### src/rtl/atax_run_sequencer.sv
// Run controller for the atax kernel: issues NUM_RUNS kernel runs, buffers y_out
// words in a small FIFO and streams them LSB-nibble-first onto the serial pins.
module atax_run_sequencer #(
  parameter int DATA_W     = 32,
  parameter int NIB_W      = 4,
  parameter int N_OUT      = 16,
  parameter int NUM_RUNS   = 4,
  parameter int FIFO_DEPTH = 8
) (
  input  logic              ap_clk,
  input  logic              ap_rst_n,
  output logic              kern_start,
  input  logic              kern_ready,
  input  logic              kern_done,
  input  logic              y_out_write,
  input  logic [DATA_W-1:0] y_out_din,
  output logic              y_out_full_n,
  output logic [NIB_W-1:0]  data_out,
  output logic              data_valid,
  output logic              probe_out
);

  localparam int NIBS  = DATA_W / NIB_W;
  localparam int PTR_W = (FIFO_DEPTH > 1) ? $clog2(FIFO_DEPTH) : 1;
  localparam int OCC_W = $clog2(FIFO_DEPTH + 1);
  localparam int WC_W  = $clog2(N_OUT + 1);
  localparam int RC_W  = $clog2(NUM_RUNS + 1);
  localparam int NC_W  = (NIBS > 1) ? $clog2(NIBS) : 1;

  localparam logic [OCC_W-1:0] OCC_FULL = OCC_W'(FIFO_DEPTH);
  localparam logic [WC_W-1:0]  WC_EXP   = WC_W'(N_OUT);
  localparam logic [WC_W-1:0]  WC_MAX   = {WC_W{1'b1}};
  localparam logic [RC_W-1:0]  RC_LAST  = RC_W'(NUM_RUNS - 1);
  localparam logic [NC_W-1:0]  NIB_LAST = NC_W'(NIBS - 1);

  typedef enum logic [2:0] {
    S_IDLE   = 3'd0,
    S_START  = 3'd1,
    S_WAIT   = 3'd2,
    S_DRAIN  = 3'd3,
    S_FINISH = 3'd4
  } state_e;

  state_e             state_q;
  logic               kern_start_q;
  logic               full_n_q;
  logic               probe_q;
  logic               err_q;
  logic [WC_W-1:0]    word_cnt_q;
  logic [RC_W-1:0]    run_cnt_q;

  logic [DATA_W-1:0]  mem_q [FIFO_DEPTH];
  logic [PTR_W-1:0]   wr_ptr_q;
  logic [PTR_W-1:0]   rd_ptr_q;
  logic [OCC_W-1:0]   occ_q;
  logic [OCC_W-1:0]   occ_d;

  logic [DATA_W-1:0]  sh_q;
  logic [NC_W-1:0]    nib_cnt_q;
  logic               busy_q;
  logic [NIB_W-1:0]   data_out_q;
  logic               data_valid_q;

  logic wr_allowed, push, drop, pop, ser_last, ser_idle;
  logic drain_exit, last_run, done_err, cnt_err, err_set;

  // Handshake qualification, FIFO occupancy update and error sources
  always_comb begin
    wr_allowed = (state_q != S_IDLE) && (state_q != S_FINISH);
    push       = y_out_write && full_n_q && wr_allowed;
    drop       = y_out_write && !push;
    ser_last   = busy_q && (nib_cnt_q == NIB_LAST);
    pop        = (!busy_q || ser_last) && (occ_q != {OCC_W{1'b0}});
    ser_idle   = !busy_q && !data_valid_q && (occ_q == {OCC_W{1'b0}});
    drain_exit = (state_q == S_DRAIN) && ser_idle;
    last_run   = (run_cnt_q == RC_LAST);
    done_err   = kern_done && (state_q != S_WAIT);
    cnt_err    = drain_exit && (word_cnt_q != WC_EXP);
    err_set    = drop || done_err || cnt_err;
    if (push && !pop) begin
      occ_d = occ_q + OCC_W'(1);
    end else if (pop && !push) begin
      occ_d = occ_q - OCC_W'(1);
    end else begin
      occ_d = occ_q;
    end
  end

  // FIFO storage; emptiness is governed by the pointers, so no reset needed
  always_ff @(posedge ap_clk) begin
    if (push) begin
      mem_q[wr_ptr_q] <= y_out_din;
    end
  end

  // FIFO pointers, occupancy and the registered not-full flag
  always_ff @(posedge ap_clk or negedge ap_rst_n) begin
    if (!ap_rst_n) begin
      wr_ptr_q <= {PTR_W{1'b0}};
      rd_ptr_q <= {PTR_W{1'b0}};
      occ_q    <= {OCC_W{1'b0}};
      full_n_q <= 1'b0;
    end else begin
      if (push) wr_ptr_q <= wr_ptr_q + PTR_W'(1);
      if (pop)  rd_ptr_q <= rd_ptr_q + PTR_W'(1);
      occ_q    <= occ_d;
      full_n_q <= (occ_d != OCC_FULL);
    end
  end

  // Nibble serializer: reloads on its last nibble so back-to-back words stay gapless
  always_ff @(posedge ap_clk or negedge ap_rst_n) begin
    if (!ap_rst_n) begin
      sh_q         <= {DATA_W{1'b0}};
      nib_cnt_q    <= {NC_W{1'b0}};
      busy_q       <= 1'b0;
      data_out_q   <= {NIB_W{1'b0}};
      data_valid_q <= 1'b0;
    end else begin
      data_out_q   <= busy_q ? sh_q[NIB_W-1:0] : {NIB_W{1'b0}};
      data_valid_q <= busy_q;
      if (pop) begin
        sh_q      <= mem_q[rd_ptr_q];
        nib_cnt_q <= {NC_W{1'b0}};
        busy_q    <= 1'b1;
      end else if (busy_q) begin
        sh_q      <= sh_q >> NIB_W;
        nib_cnt_q <= nib_cnt_q + NC_W'(1);
        busy_q    <= !ser_last;
      end else begin
        busy_q    <= 1'b0;
      end
    end
  end

  // Run-control FSM with its counters, sticky error and registered outputs
  always_ff @(posedge ap_clk or negedge ap_rst_n) begin
    if (!ap_rst_n) begin
      state_q      <= S_IDLE;
      kern_start_q <= 1'b0;
      probe_q      <= 1'b0;
      err_q        <= 1'b0;
      word_cnt_q   <= {WC_W{1'b0}};
      run_cnt_q    <= {RC_W{1'b0}};
    end else begin
      err_q   <= err_q || err_set;
      probe_q <= ((state_q == S_FINISH) || (drain_exit && last_run)) && !err_q && !err_set;
      // A word arriving on the DRAIN-exit edge belongs to the next run
      if (drain_exit) begin
        word_cnt_q <= push ? WC_W'(1) : {WC_W{1'b0}};
      end else if (push && (word_cnt_q != WC_MAX)) begin
        word_cnt_q <= word_cnt_q + WC_W'(1);
      end
      case (state_q)
        S_IDLE: begin
          state_q      <= S_START;
          kern_start_q <= 1'b1;
        end
        S_START: begin
          if (kern_ready) begin
            state_q      <= S_WAIT;
            kern_start_q <= 1'b0;
          end else begin
            kern_start_q <= 1'b1;
          end
        end
        S_WAIT: begin
          kern_start_q <= 1'b0;
          if (kern_done) state_q <= S_DRAIN;
        end
        S_DRAIN: begin
          if (ser_idle) begin
            run_cnt_q    <= run_cnt_q + RC_W'(1);
            state_q      <= last_run ? S_FINISH : S_START;
            kern_start_q <= !last_run;
          end
        end
        S_FINISH: begin
          kern_start_q <= 1'b0;
        end
        default: begin
          state_q      <= S_IDLE;
          kern_start_q <= 1'b0;
        end
      endcase
    end
  end

  assign kern_start   = kern_start_q;
  assign y_out_full_n = full_n_q;
  assign data_out     = data_out_q;
  assign data_valid   = data_valid_q;
  assign probe_out    = probe_q;

endmodule

### config.mk
export PLATFORM = asap7
export DESIGN_NAME = atax_run_sequencer
export DESIGN_NICKNAME = d
export VERILOG_FILES = /design/src/rtl/atax_run_sequencer.sv
export SDC_FILE = /design/constraint.sdc
export NUM_CORES = 1
export LEC_CHECK = 0
export ABC_AREA = 1
export BUFFER_PORTS_ARGS = -buffer_cell BUFx2_ASAP7_75t_R
export CELL_PAD_IN_SITES_DETAIL_PLACEMENT = 0
export CELL_PAD_IN_SITES_GLOBAL_PLACEMENT = 1
export CORE_UTILIZATION = 55
export CORNER = BC
export DETAILED_ROUTE_END_ITERATION = 16
export GPL_ROUTABILITY_DRIVEN = 0
export PLACE_DENSITY_LB_ADDON = 0.08
export SETUP_SLACK_MARGIN = 50.0
export SYNTH_ARGS = -nofsm -noshare
export SYNTH_HDL_FRONTEND = slang
export SYNTH_SLANG_ARGS = --single-unit
### constraint.sdc
# times in ps, capacitances in fF
create_clock -name ap_clk -period 320 [get_ports ap_clk]
set_input_delay 32 -clock ap_clk [delete_from_list [all_inputs] [get_ports ap_clk]]
set_output_delay 32 -clock ap_clk [all_outputs]
set_load 2 [all_outputs]
==> flow_summary.json, run 1 <==
{
  "grt_first_pass_wirelength_um": 6650,
  "finalHoldViolCount": 0,
  "cp_max_fo": 14,
  "io_pins": 45,
  "crit_path_start": "busy_q",
  "worstSetupStartpointType": "register",
  "total_power_mw": 8.26,
  "timing.setup.tns_ps": 0,
  "r2r_cells": 4,
  "ys_top_cells_by_area": "DFFHQNx1_ASAP7_75t_R, OA21x2_ASAP7_75t_R, NAND2x1_ASAP7_75t_R",
  "layout-drive-gt1-share_pct": 31.0,
  "timing.final.ws_setup_ps": 68.3,
  "first_pass_iters": 4,
  "critical_path_required_ps": 378,
  "max_slew.worst_pin.slew_ps": 173,
  "worst_hold_startpoint": "kern_done",
  "avgSynthCellArea_um2": 0.136,
  "sink_count": 322,
  "cts_max_path_buffers": 3,
  "final-max-slew-violation-count": 0,
  "ys.flop_type": "DFFHQNx1_ASAP7_75t_R",
  "power_per_cell_area_mw_per_mm2": 34800,
  "numCtsBuffers": 39,
  "critPathArrivalTime_ps": 310,
  "grt_use_total_pct": 10.6,
  "cts_root_buffer": "BUFx4_ASAP7_75t_R",
  "wl_um": 4160,
  "power.combinational.fraction_pct": 45.8,
  "cts_tree": "built",
  "routed_via_density": 7.46,
  "finalNetCount": 1775,
  "cts.clk_slew.worst_paths_ps": 12,
  "setup-violations-final": 0,
  "detail_route.iter0.violations": 210,
  "r2r_start": "busy_q",
  "postLayoutCellArea_um2": 238,
  "clk_latency_ps": 74,
  "power_frac_seq_pct": 38.6,
  "timing.hold.worst_path_depth": 6,
  "netlist.top_cell.by_area": "DFFHQNx1_ASAP7_75t_R",
  "placement.cell_area_um2": 223,
  "worstSetupPathType": "register to register",
  "cellInternalPower_mw": 5.39,
  "grt_setup_unrepaired": "no",
  "worst_clock_skew_ps": 5.35,
  "core.rowCount": 73,
  "chip_width_um": 21.9,
  "synthToLayoutAreaGrowth_pct": 9.52,
  "postRouteAntennaNets": 0,
  "start_util_pct": 55.5,
  "first_global_vias": 13000,
  "drc": 0,
  "insertedDiodeCount": 0,
  "synth_sequential_area_ratio_pct": 45.9,
  "floorplan.die_area_um2": 478,
  "height_of_the_die_um": 21.9,
  "design.core.area_um2": 391,
  "detailroute.via_count": 14300,
  "setup.reg_to_reg.worst_slack_ps": 68,
  "synth_top_area_share_pct": 34.4,
  "cts.repair_timing.setup_buffer_count": 0,
  "place.port_buffers": 44,
  "max_freq_ghz": 3.97,
  "netSwitchingFraction_pct": 34.8,
  "wl_per_cell_um": 2.18,
  "share_clk_of_total_power_pct": 15.6,
  "ys_seq_elements": 322,
  "timing.hold.worst.class": "input pin to register",
  "period_minus_slack_ps": 252,
  "final_min_period_over_clock_period_pct": 78.6,
  "cts_max_level": 2,
  "netSwitchingPower_mw": 2.87,
  "crit_path_end_kind": "register",
  "async_s_r_ff_share_synth_pct": 20.5,
  "synth_commonest_cells": "NAND2x1_ASAP7_75t_R, AO21x1_ASAP7_75t_R, OA21x2_ASAP7_75t_R",
  "leakage_nw": 132,
  "relSlewSlack_pct": 45.8,
  "dpl_worst_slack_ps": 72.6,
  "netlist-cell-type-count": 33,
  "half_perimeter_wire_length_after_placement_um": 2470,
  "max_cap_violation_count": 0,
  "grt_start_max_net_pins": 129,
  "synth_cells": 1594,
  "ys_warn_count": 1,
  "vdd_drop_max_uv": 14500,
  "grt_remaining_overflow": 0,
  "post_synth_instance_area_um2": 217,
  "yosysMostFrequentCell": "NAND2x1_ASAP7_75t_R",
  "status": "finished clean"
}
area by class of cell:
cell class | instances | area [um2]
clock inverters | 3 | 0.160
multi-input cells | 1054 | 104
inverters | 104 | 4.81
repair buffers | 151 | 12.5
fillers | 2116 | 153
well taps | 146 | 4.26
clock buffers | 67 | 9.70
flip-flops and latches | 322 | 99.7
tie cells | 66 | 2.89
state kept, by name (all words and copies together) (netlist names):
| signal | cells |
|---|---|
| busy_q | 1 |
| data_out | 4 |
| data_valid | 1 |
| err_q | 1 |
| kern_start | 1 |
| mem_q | 256 |
| nib_cnt_q | 3 |
| occ_q | 4 |
| probe_out | 1 |
| rd_ptr_q | 3 |
| run_cnt_q | 3 |
| sh_q | 32 |
| state_q | 3 |
| word_cnt_q | 5 |
| wr_ptr_q | 3 |
| y_out_full_n | 1 |
logic make-up after synthesis:
| family | Yosys count | share of synthesized area, % |
|---|---|---|
| simple gates | 376 | 16.0 |
| flops | 322 | 45.9 |
| other cells | 1 | 0.0202 |
| compound gates | 667 | 30.9 |
| buf+inv | 217 | 6.30 |
| xor+xnor | 11 | 0.813 |
metal layers:
layer	GRT usage, %	wire, um
M2	26.4	1800
M3	21.1	2010
M4	1.93	267
M5	2.13	83
M6	0	0
M7	0	0
per-stage QoR:
stage,util (%),instances,hold WS (ps)
after floorplan,-,1659,15.1
after global placement,57.0,1772,39.2
after detailed placement,57.0,1772,39.5
after CTS,60.8,1913,1.09
after global routing,60.8,1913,0.841
final,60.8,1913,5.01
power groups by stage:
stage,Combinational [mW],Sequential [mW],Clock [mW]
floorplan,3.43,3.18,0
global placement,3.73,3.23,0
detailed placement,3.75,3.23,0
CTS,3.79,3.18,1.30
global route,3.96,3.22,1.35
finish,3.78,3.18,1.29
worst max-delay path, cell delays in order, from the launching register on:
cell and delay [ps]:
DFFASRHQNx1_ASAP7_75t_R 63, AOI21x1_ASAP7_75t_R 37, NOR2x2_ASAP7_75t_R 41, BUFx3_ASAP7_75t_R 43, XOR2x2_ASAP7_75t_R 32
layout by cell type, fill, tap and decap left out, drive strengths merged:
cell | synthesis | routed
AO22 | 29 | 29
NOR2 | 35 | 35
DFFHQN | 256 | 256
INV | 104 | 107
NOR3 | 3 | 3
AND2 | 3 | 3
OAI22 | 4 | 4
OA21 | 261 | 261
OAI21 | 41 | 41
NAND2 | 317 | 317
BUF | 113 | 218
TIEHI | 1 | 66
AND3 | 9 | 9
AOI21 | 67 | 67
XNOR2 | 1 | 1
AOI211 | 1 | 1
DFFASRHQN | 66 | 66
AO21 | 264 | 264
XOR2 | 10 | 10
OR4 | 7 | 7
NAND3 | 2 | 2
what timing repair did:
action                    CTS  global route
hold buffers               71             0
hold endpoints to repair  271             0
resized for setup           0             0
worst paths after layout:
check	to
min in group asynchronous	probe_out
max reg2reg	rd_ptr_q[0]
max in group asynchronous	sh_q[20]
min reg2reg	data_out[2]
max	rd_ptr_q[0]
min	state_q[0]
Power figures use the tool's default switching activity.
==> inputs of run 2 (changes only) <==
Settings changed: CORE_UTILIZATION 55 to 51.
Clock period 320 ps to 240 ps, I/O delays scaled along.
==> flow_summary.json, run 2 (synthesized netlist as in run 1, its figures left out) <==
{
  "cts_root_buffer": "BUFx4_ASAP7_75t_R",
  "sink_count": 322,
  "timing.hold.worst.class": "input pin to register",
  "r2r_start": "y_out_full_n",
  "start_util_pct": 51.4,
  "half_perimeter_wire_length_after_placement_um": 2610,
  "finalNetCount": 1970,
  "max_slew.worst_pin.slew_ps": 126,
  "period_minus_slack_ps": 222,
  "max_stage_delay_ps": 47,
  "drc": 0,
  "max_freq_ghz": 4.50,
  "wl_um": 5550,
  "insertedDiodeCount": 0,
  "crit_path_start": "y_out_full_n",
  "cp.depth": 6,
  "final.hold.worst_slack_ps": 7.94,
  "largest_register_ff_count": 256,
  "final_min_period_over_clock_period_pct": 92.5,
  "cts_tree": "built",
  "final-max-slew-violation-count": 0,
  "place.port_buffers": 44,
  "grt_use_total_pct": 12.3,
  "grt_start_max_net_pins": 67,
  "timing.critical_path.mode_cell": "NAND2x2_ASAP7_75t_R",
  "synthToLayoutAreaGrowth_pct": 30.4,
  "cts.clk_slew.worst_paths_ps": 11,
  "design.core.area_um2": 422,
  "floorplan.die_area_um2": 512,
  "layout.core_utilization_pct": 67.0,
  "grt_remaining_overflow": 0,
  "finalHoldViolCount": 0,
  "timing.final.ws_setup_ps": 17.9,
  "final_cell_mix": "AO21x1_ASAP7_75t_R, OA21x2_ASAP7_75t_R, DFFHQNx1_ASAP7_75t_R",
  "drt-m2-wl_um": 2100,
  "worst_clock_skew_ps": 5.27,
  "max_cap_violation_count": 0,
  "worst-path-buf-inv": 1,
  "worstSetupStartpointType": "register",
  "crit_family": "simple AND/OR/NAND/NOR gates",
  "core.rowCount": 76,
  "m3_length_um": 2750,
  "grt_setup_unrepaired": "yes",
  "detail_route.iter0.violations": 255,
  "clk_latency_ps": 75,
  "first_pass_iters": 4,
  "first_global_vias": 14300,
  "worst_r2r_endpoint": "mem_q[2][29]",
  "worstSetupPathType": "register to register",
  "routed_via_density": 7.58,
  "total_power_mw": 12.6,
  "setup-violations-final": 0,
  "wl_per_cell_um": 2.63,
  "cp_max_fo": 30,
  "top_regs": "mem_q: 256 flops, sh_q: 32 flops, word_cnt_q: 5 flops",
  "timing.setup.tns_ps": 0,
  "path_cells": "NOR2x1, NAND2x2, OR4x2, BUFx12f, NAND2x2, OA21x2",
  "route.m4.wl_um": 612,
  "grt_first_pass_wirelength_um": 7900,
  "setup.reg_to_reg.worst_slack_ps": 18,
  "critical_path.endpoint": "mem_q[2][29]",
  "relSlewSlack_pct": 60.5,
  "postRouteAntennaNets": 0,
  "detailroute.via_count": 16000,
  "vdd_drop_max_uv": 12300,
  "status": "finished clean",
  "dpl_worst_slack_ps": 11.6,
  "layout-drive-gt1-share_pct": 50.8,
  "leakage_nw": 202,
  "power_per_cell_area_mw_per_mm2": 44700,
  "numCtsBuffers": 39,
  "largest_register": "mem_q",
  "r2r_cells": 6,
  "critical-path-slowest-cell": "DFFASRHQNx1_ASAP7_75t_R",
  "layout_commonest_cell": "AO21x1_ASAP7_75t_R",
  "cts_max_level": 2,
  "critPathArrivalTime_ps": 287,
  "chip_width_um": 22.6,
  "critical_path_required_ps": 305,
  "cts_max_path_buffers": 3,
  "io_pins": 45,
  "height_of_the_die_um": 22.6,
  "crit_path_end_kind": "register"
}
[run 2: cell types whose count changed in the layout (fill, tap and decap cells not counted), moves of 20 or more]
cell                 previous run  this run
BUFx12f_ASAP7_75t_R             0        64
BUFx2_ASAP7_75t_R             126       167
BUFx3_ASAP7_75t_R              20        49
BUFx6f_ASAP7_75t_R             16        56
INVx1_ASAP7_75t_R              90        67
INVx2_ASAP7_75t_R              14        34
NAND2x1_ASAP7_75t_R           303        94
NAND2x2_ASAP7_75t_R            14       223
[run 2: area by class of cell]
type	instances	area (um2)
well taps	152	4.43
flip-flops and latches	322	99.7
inverters	104	5.15
repair buffers	346	44.9
multi-input cells	1054	116
clock inverters	3	0.219
clock buffers	65	9.07
tie cells	66	2.89
fillers	2067	139
[run 2: power by group]
part | switching (mW) | internal, mW
logic | 2.94 | 3.57
registers | 0.846 | 3.62
clock network | 0.746 | 0.916
[run 2: per-layer routing]
layer	GRT usage (%)	share of wire [%]	up-vias
M4	2.48	11	96
M6	0	0	0
M5	1.78	1.7	0
M1	-	-	5929
M2	30.5	38	9049
M7	0	0	-
M3	24.9	49	940
[run 2: tightest hold or removal path: stages]
cell,delay (ps)
BUFx2_ASAP7_75t_R,10
BUFx2_ASAP7_75t_R,12
BUFx2_ASAP7_75t_R,12
INVx1_ASAP7_75t_R,6
NAND2x1_ASAP7_75t_R,8
NAND2x1_ASAP7_75t_R,11
OAI21x1_ASAP7_75t_R,8
[run 2: worst min-delay path by stage]
stage / startpoint / endpoint / cells after the start
after floorplan: ap_rst_n / busy_q / 0
after global placement: sh_q[31] / sh_q[31] / 1
after detailed placement: sh_q[31] / sh_q[31] / 1
after CTS: kern_ready / state_q[1] / 7
after global routing: kern_ready / state_q[1] / 7
final: kern_ready / state_q[1] / 7
[run 2: what timing repair did]
action,4_1_cts,5_1_grt
setup buffers,51,31
gates cloned,32,25
hold buffers,109,0
pin swaps,28,57
resized for setup,243,203
hold endpoints to repair,293,0
endpoints found under the setup margin,303,305
[run 2: through the flow]
stage,cells,cell area [um2]
global placement,1796,228
detailed placement,1796,228
floorplan,1659,226
finish,2112,283
CTS,2056,267
global route,2112,283
==> inputs of run 3 (changes only) <==
Settings changed: GPL_ROUTABILITY_DRIVEN 0 to default, MAX_ROUTING_LAYER from default to M5.
==> flow_summary.json, run 3 (synthesized netlist as in run 1, its figures left out) <==
{
  "status": "finished clean",
  "timing.setup.tns_ps": 0,
  "power_per_cell_area_mw_per_mm2": 44500,
  "setup-violations-final": 0,
  "detailroute.via_count": 16000,
  "r2r_cells": 7,
  "grt_use_total_pct": 16.1,
  "largest_register_ff_count": 256,
  "critical_path.endpoint": "mem_q[7][17]",
  "height_of_the_die_um": 22.6,
  "detail_route.iter0.violations": 303,
  "power.combinational.fraction_pct": 51.4,
  "postRouteAntennaNets": 0,
  "cellInternalPower_mw": 7.98,
  "share_clk_of_total_power_pct": 13.0,
  "r2r_start": "wr_ptr_q[0]",
  "critical_path_required_ps": 303,
  "clk_latency_ps": 74,
  "final-instance-count-excl-fill": 2117,
  "grt_first_pass_wirelength_um": 7910,
  "top_regs": "mem_q: 256 flops, sh_q: 32 flops, word_cnt_q: 5 flops",
  "critPathArrivalTime_ps": 276,
  "first_pass_iters": 4,
  "max_slew.worst_pin.slew_ps": 117,
  "layout_commonest_cell": "AO21x1_ASAP7_75t_R",
  "final_min_period_over_clock_period_pct": 88.9,
  "netSwitchingFraction_pct": 35.9,
  "placed_cells": 1793,
  "worst_clock_skew_ps": 4.87,
  "register_area_um2": 99.7,
  "leakage_nw": 200,
  "max_stage_delay_ps": 56,
  "finalHoldViolCount": 0,
  "setup.reg_to_reg.worst_slack_ps": 27,
  "final.fill_count": 2160,
  "design.core.area_um2": 422,
  "cts.clk_slew.worst_paths_ps": 12,
  "routed_via_density": 7.55,
  "drc": 0,
  "cts_max_path_buffers": 3,
  "place.port_buffers": 44,
  "crit_path_end_kind": "register",
  "timing.critical_path.mode_cell": "NAND2x2_ASAP7_75t_R",
  "floorplan.die_area_um2": 512,
  "worstSetupPathType": "register to register",
  "synthToLayoutAreaGrowth_pct": 29.0,
  "first_global_vias": 14200,
  "placement.cell_area_um2": 228,
  "final_cell_mix": "AO21x1_ASAP7_75t_R, OA21x2_ASAP7_75t_R, DFFHQNx1_ASAP7_75t_R",
  "half_perimeter_wire_length_after_placement_um": 2580,
  "vdd_drop_max_uv": 14500,
  "layout-drive-gt1-share_pct": 49.3,
  "largest_register": "mem_q",
  "period_minus_slack_ps": 213,
  "max_cap_violation_count": 0,
  "worst_r2r_endpoint": "mem_q[7][17]",
  "numCtsBuffers": 39,
  "routability_driven_placement_congestion_ratio": 0.582,
  "final-max-slew-violation-count": 0,
  "cts_tree": "built",
  "start_util_pct": 51.4,
  "cts_max_level": 2,
  "critical-path-slowest-cell": "DFFASRHQNx1_ASAP7_75t_R",
  "grt_start_max_net_pins": 67,
  "timing.hold.worst.class": "input pin to asynchronous set/reset pin",
  "wl_um": 5500,
  "finalNetCount": 1977,
  "chip_width_um": 22.6,
  "insertedDiodeCount": 0,
  "grt_remaining_overflow": 0,
  "worstSetupStartpointType": "register",
  "relSlewSlack_pct": 63.4,
  "path_cells": "INVx1, AND3x4, NAND2x2, BUFx6f, BUFx12f, NAND2x2, OA21x2",
  "max_freq_ghz": 4.69,
  "postLayoutCellArea_um2": 280,
  "power_frac_seq_pct": 35.6,
  "cts_root_buffer": "BUFx4_ASAP7_75t_R",
  "io_pins": 45,
  "core.rowCount": 76,
  "grt_setup_unrepaired": "yes",
  "crit_path_start": "wr_ptr_q[0]",
  "cp_max_fo": 6,
  "sink_count": 322,
  "netSwitchingPower_mw": 4.47,
  "layout.core_utilization_pct": 66.3,
  "multi_input_gate_area_um2": 115,
  "wl_per_cell_um": 2.60
}
run 3: how the worst min path moves through the flow:
stage,start,end,slack (ps)
floorplan,ap_rst_n,busy_q,7
global placement,sh_q[31],sh_q[31],39
detailed placement,sh_q[31],sh_q[31],39
CTS,ap_rst_n,sh_q[7],2
global route,ap_rst_n,sh_q[7],2
finish,ap_rst_n,sh_q[7],5
run 3: worst max-delay path: cells and delay by family, from the launching register on:
kind,cells,cell delay [ps]
buffers and inverters,3,62
flip-flops,1,56
AND/OR/NAND/NOR,3,56
AO/OA/AOI/OAI,1,16
run 3: metal layers:
layer | part of all wire [%] | wire length, um | GRT usage [%] | up-vias
M1 | - | - | - | 5940
M2 | 38 | 2100 | 30.3 | 9058
M3 | 49 | 2710 | 25.1 | 889
M4 | 11 | 595 | 2.69 | 91
M5 | 1.7 | 91 | 1.89 | 0
M6 | 0 | 0 | - | 0
M7 | 0 | 0 | - | -
run 3: cell type report:
cell class              instances  share of cell area (%)
repair buffers                353                    15.8
well taps                     152                    1.58
clock inverters                 1                  0.0417
multi-input cells            1054                    40.9
clock buffers                  65                    3.16
flip-flops and latches        322                    35.6
tie cells                      66                    1.03
inverters                     104                    1.83
run 3: power groups by stage:
stage	clock network, mW	registers, mW	logic [mW]
2_1_floorplan	0	4.30	4.75
3_3_place_gp	0	4.36	5.13
3_5_place_dp	0	4.36	5.15
4_1_cts	1.62	4.36	5.91
5_1_grt	1.69	4.48	6.63
6_report	1.62	4.43	6.40
run 3: timing repair:
item,in CTS,in global routing
hold buffers,108,0
resized for setup,244,173
hold endpoints to repair,293,0
pin swaps,20,47
gates cloned,41,20
setup endpoints to repair,304,298
setup buffers,40,49
run 3: metrics by stage:
step	power (mW)	hold WS, ps	worst slack [ps]
after global routing	12.8	1.82	22.9
after detailed placement	9.51	39.0	21.8
after CTS	11.9	2.27	37.2
after global placement	9.48	39.2	23.5
after floorplan	9.05	7.10	31.5
final	12.4	4.74	26.6
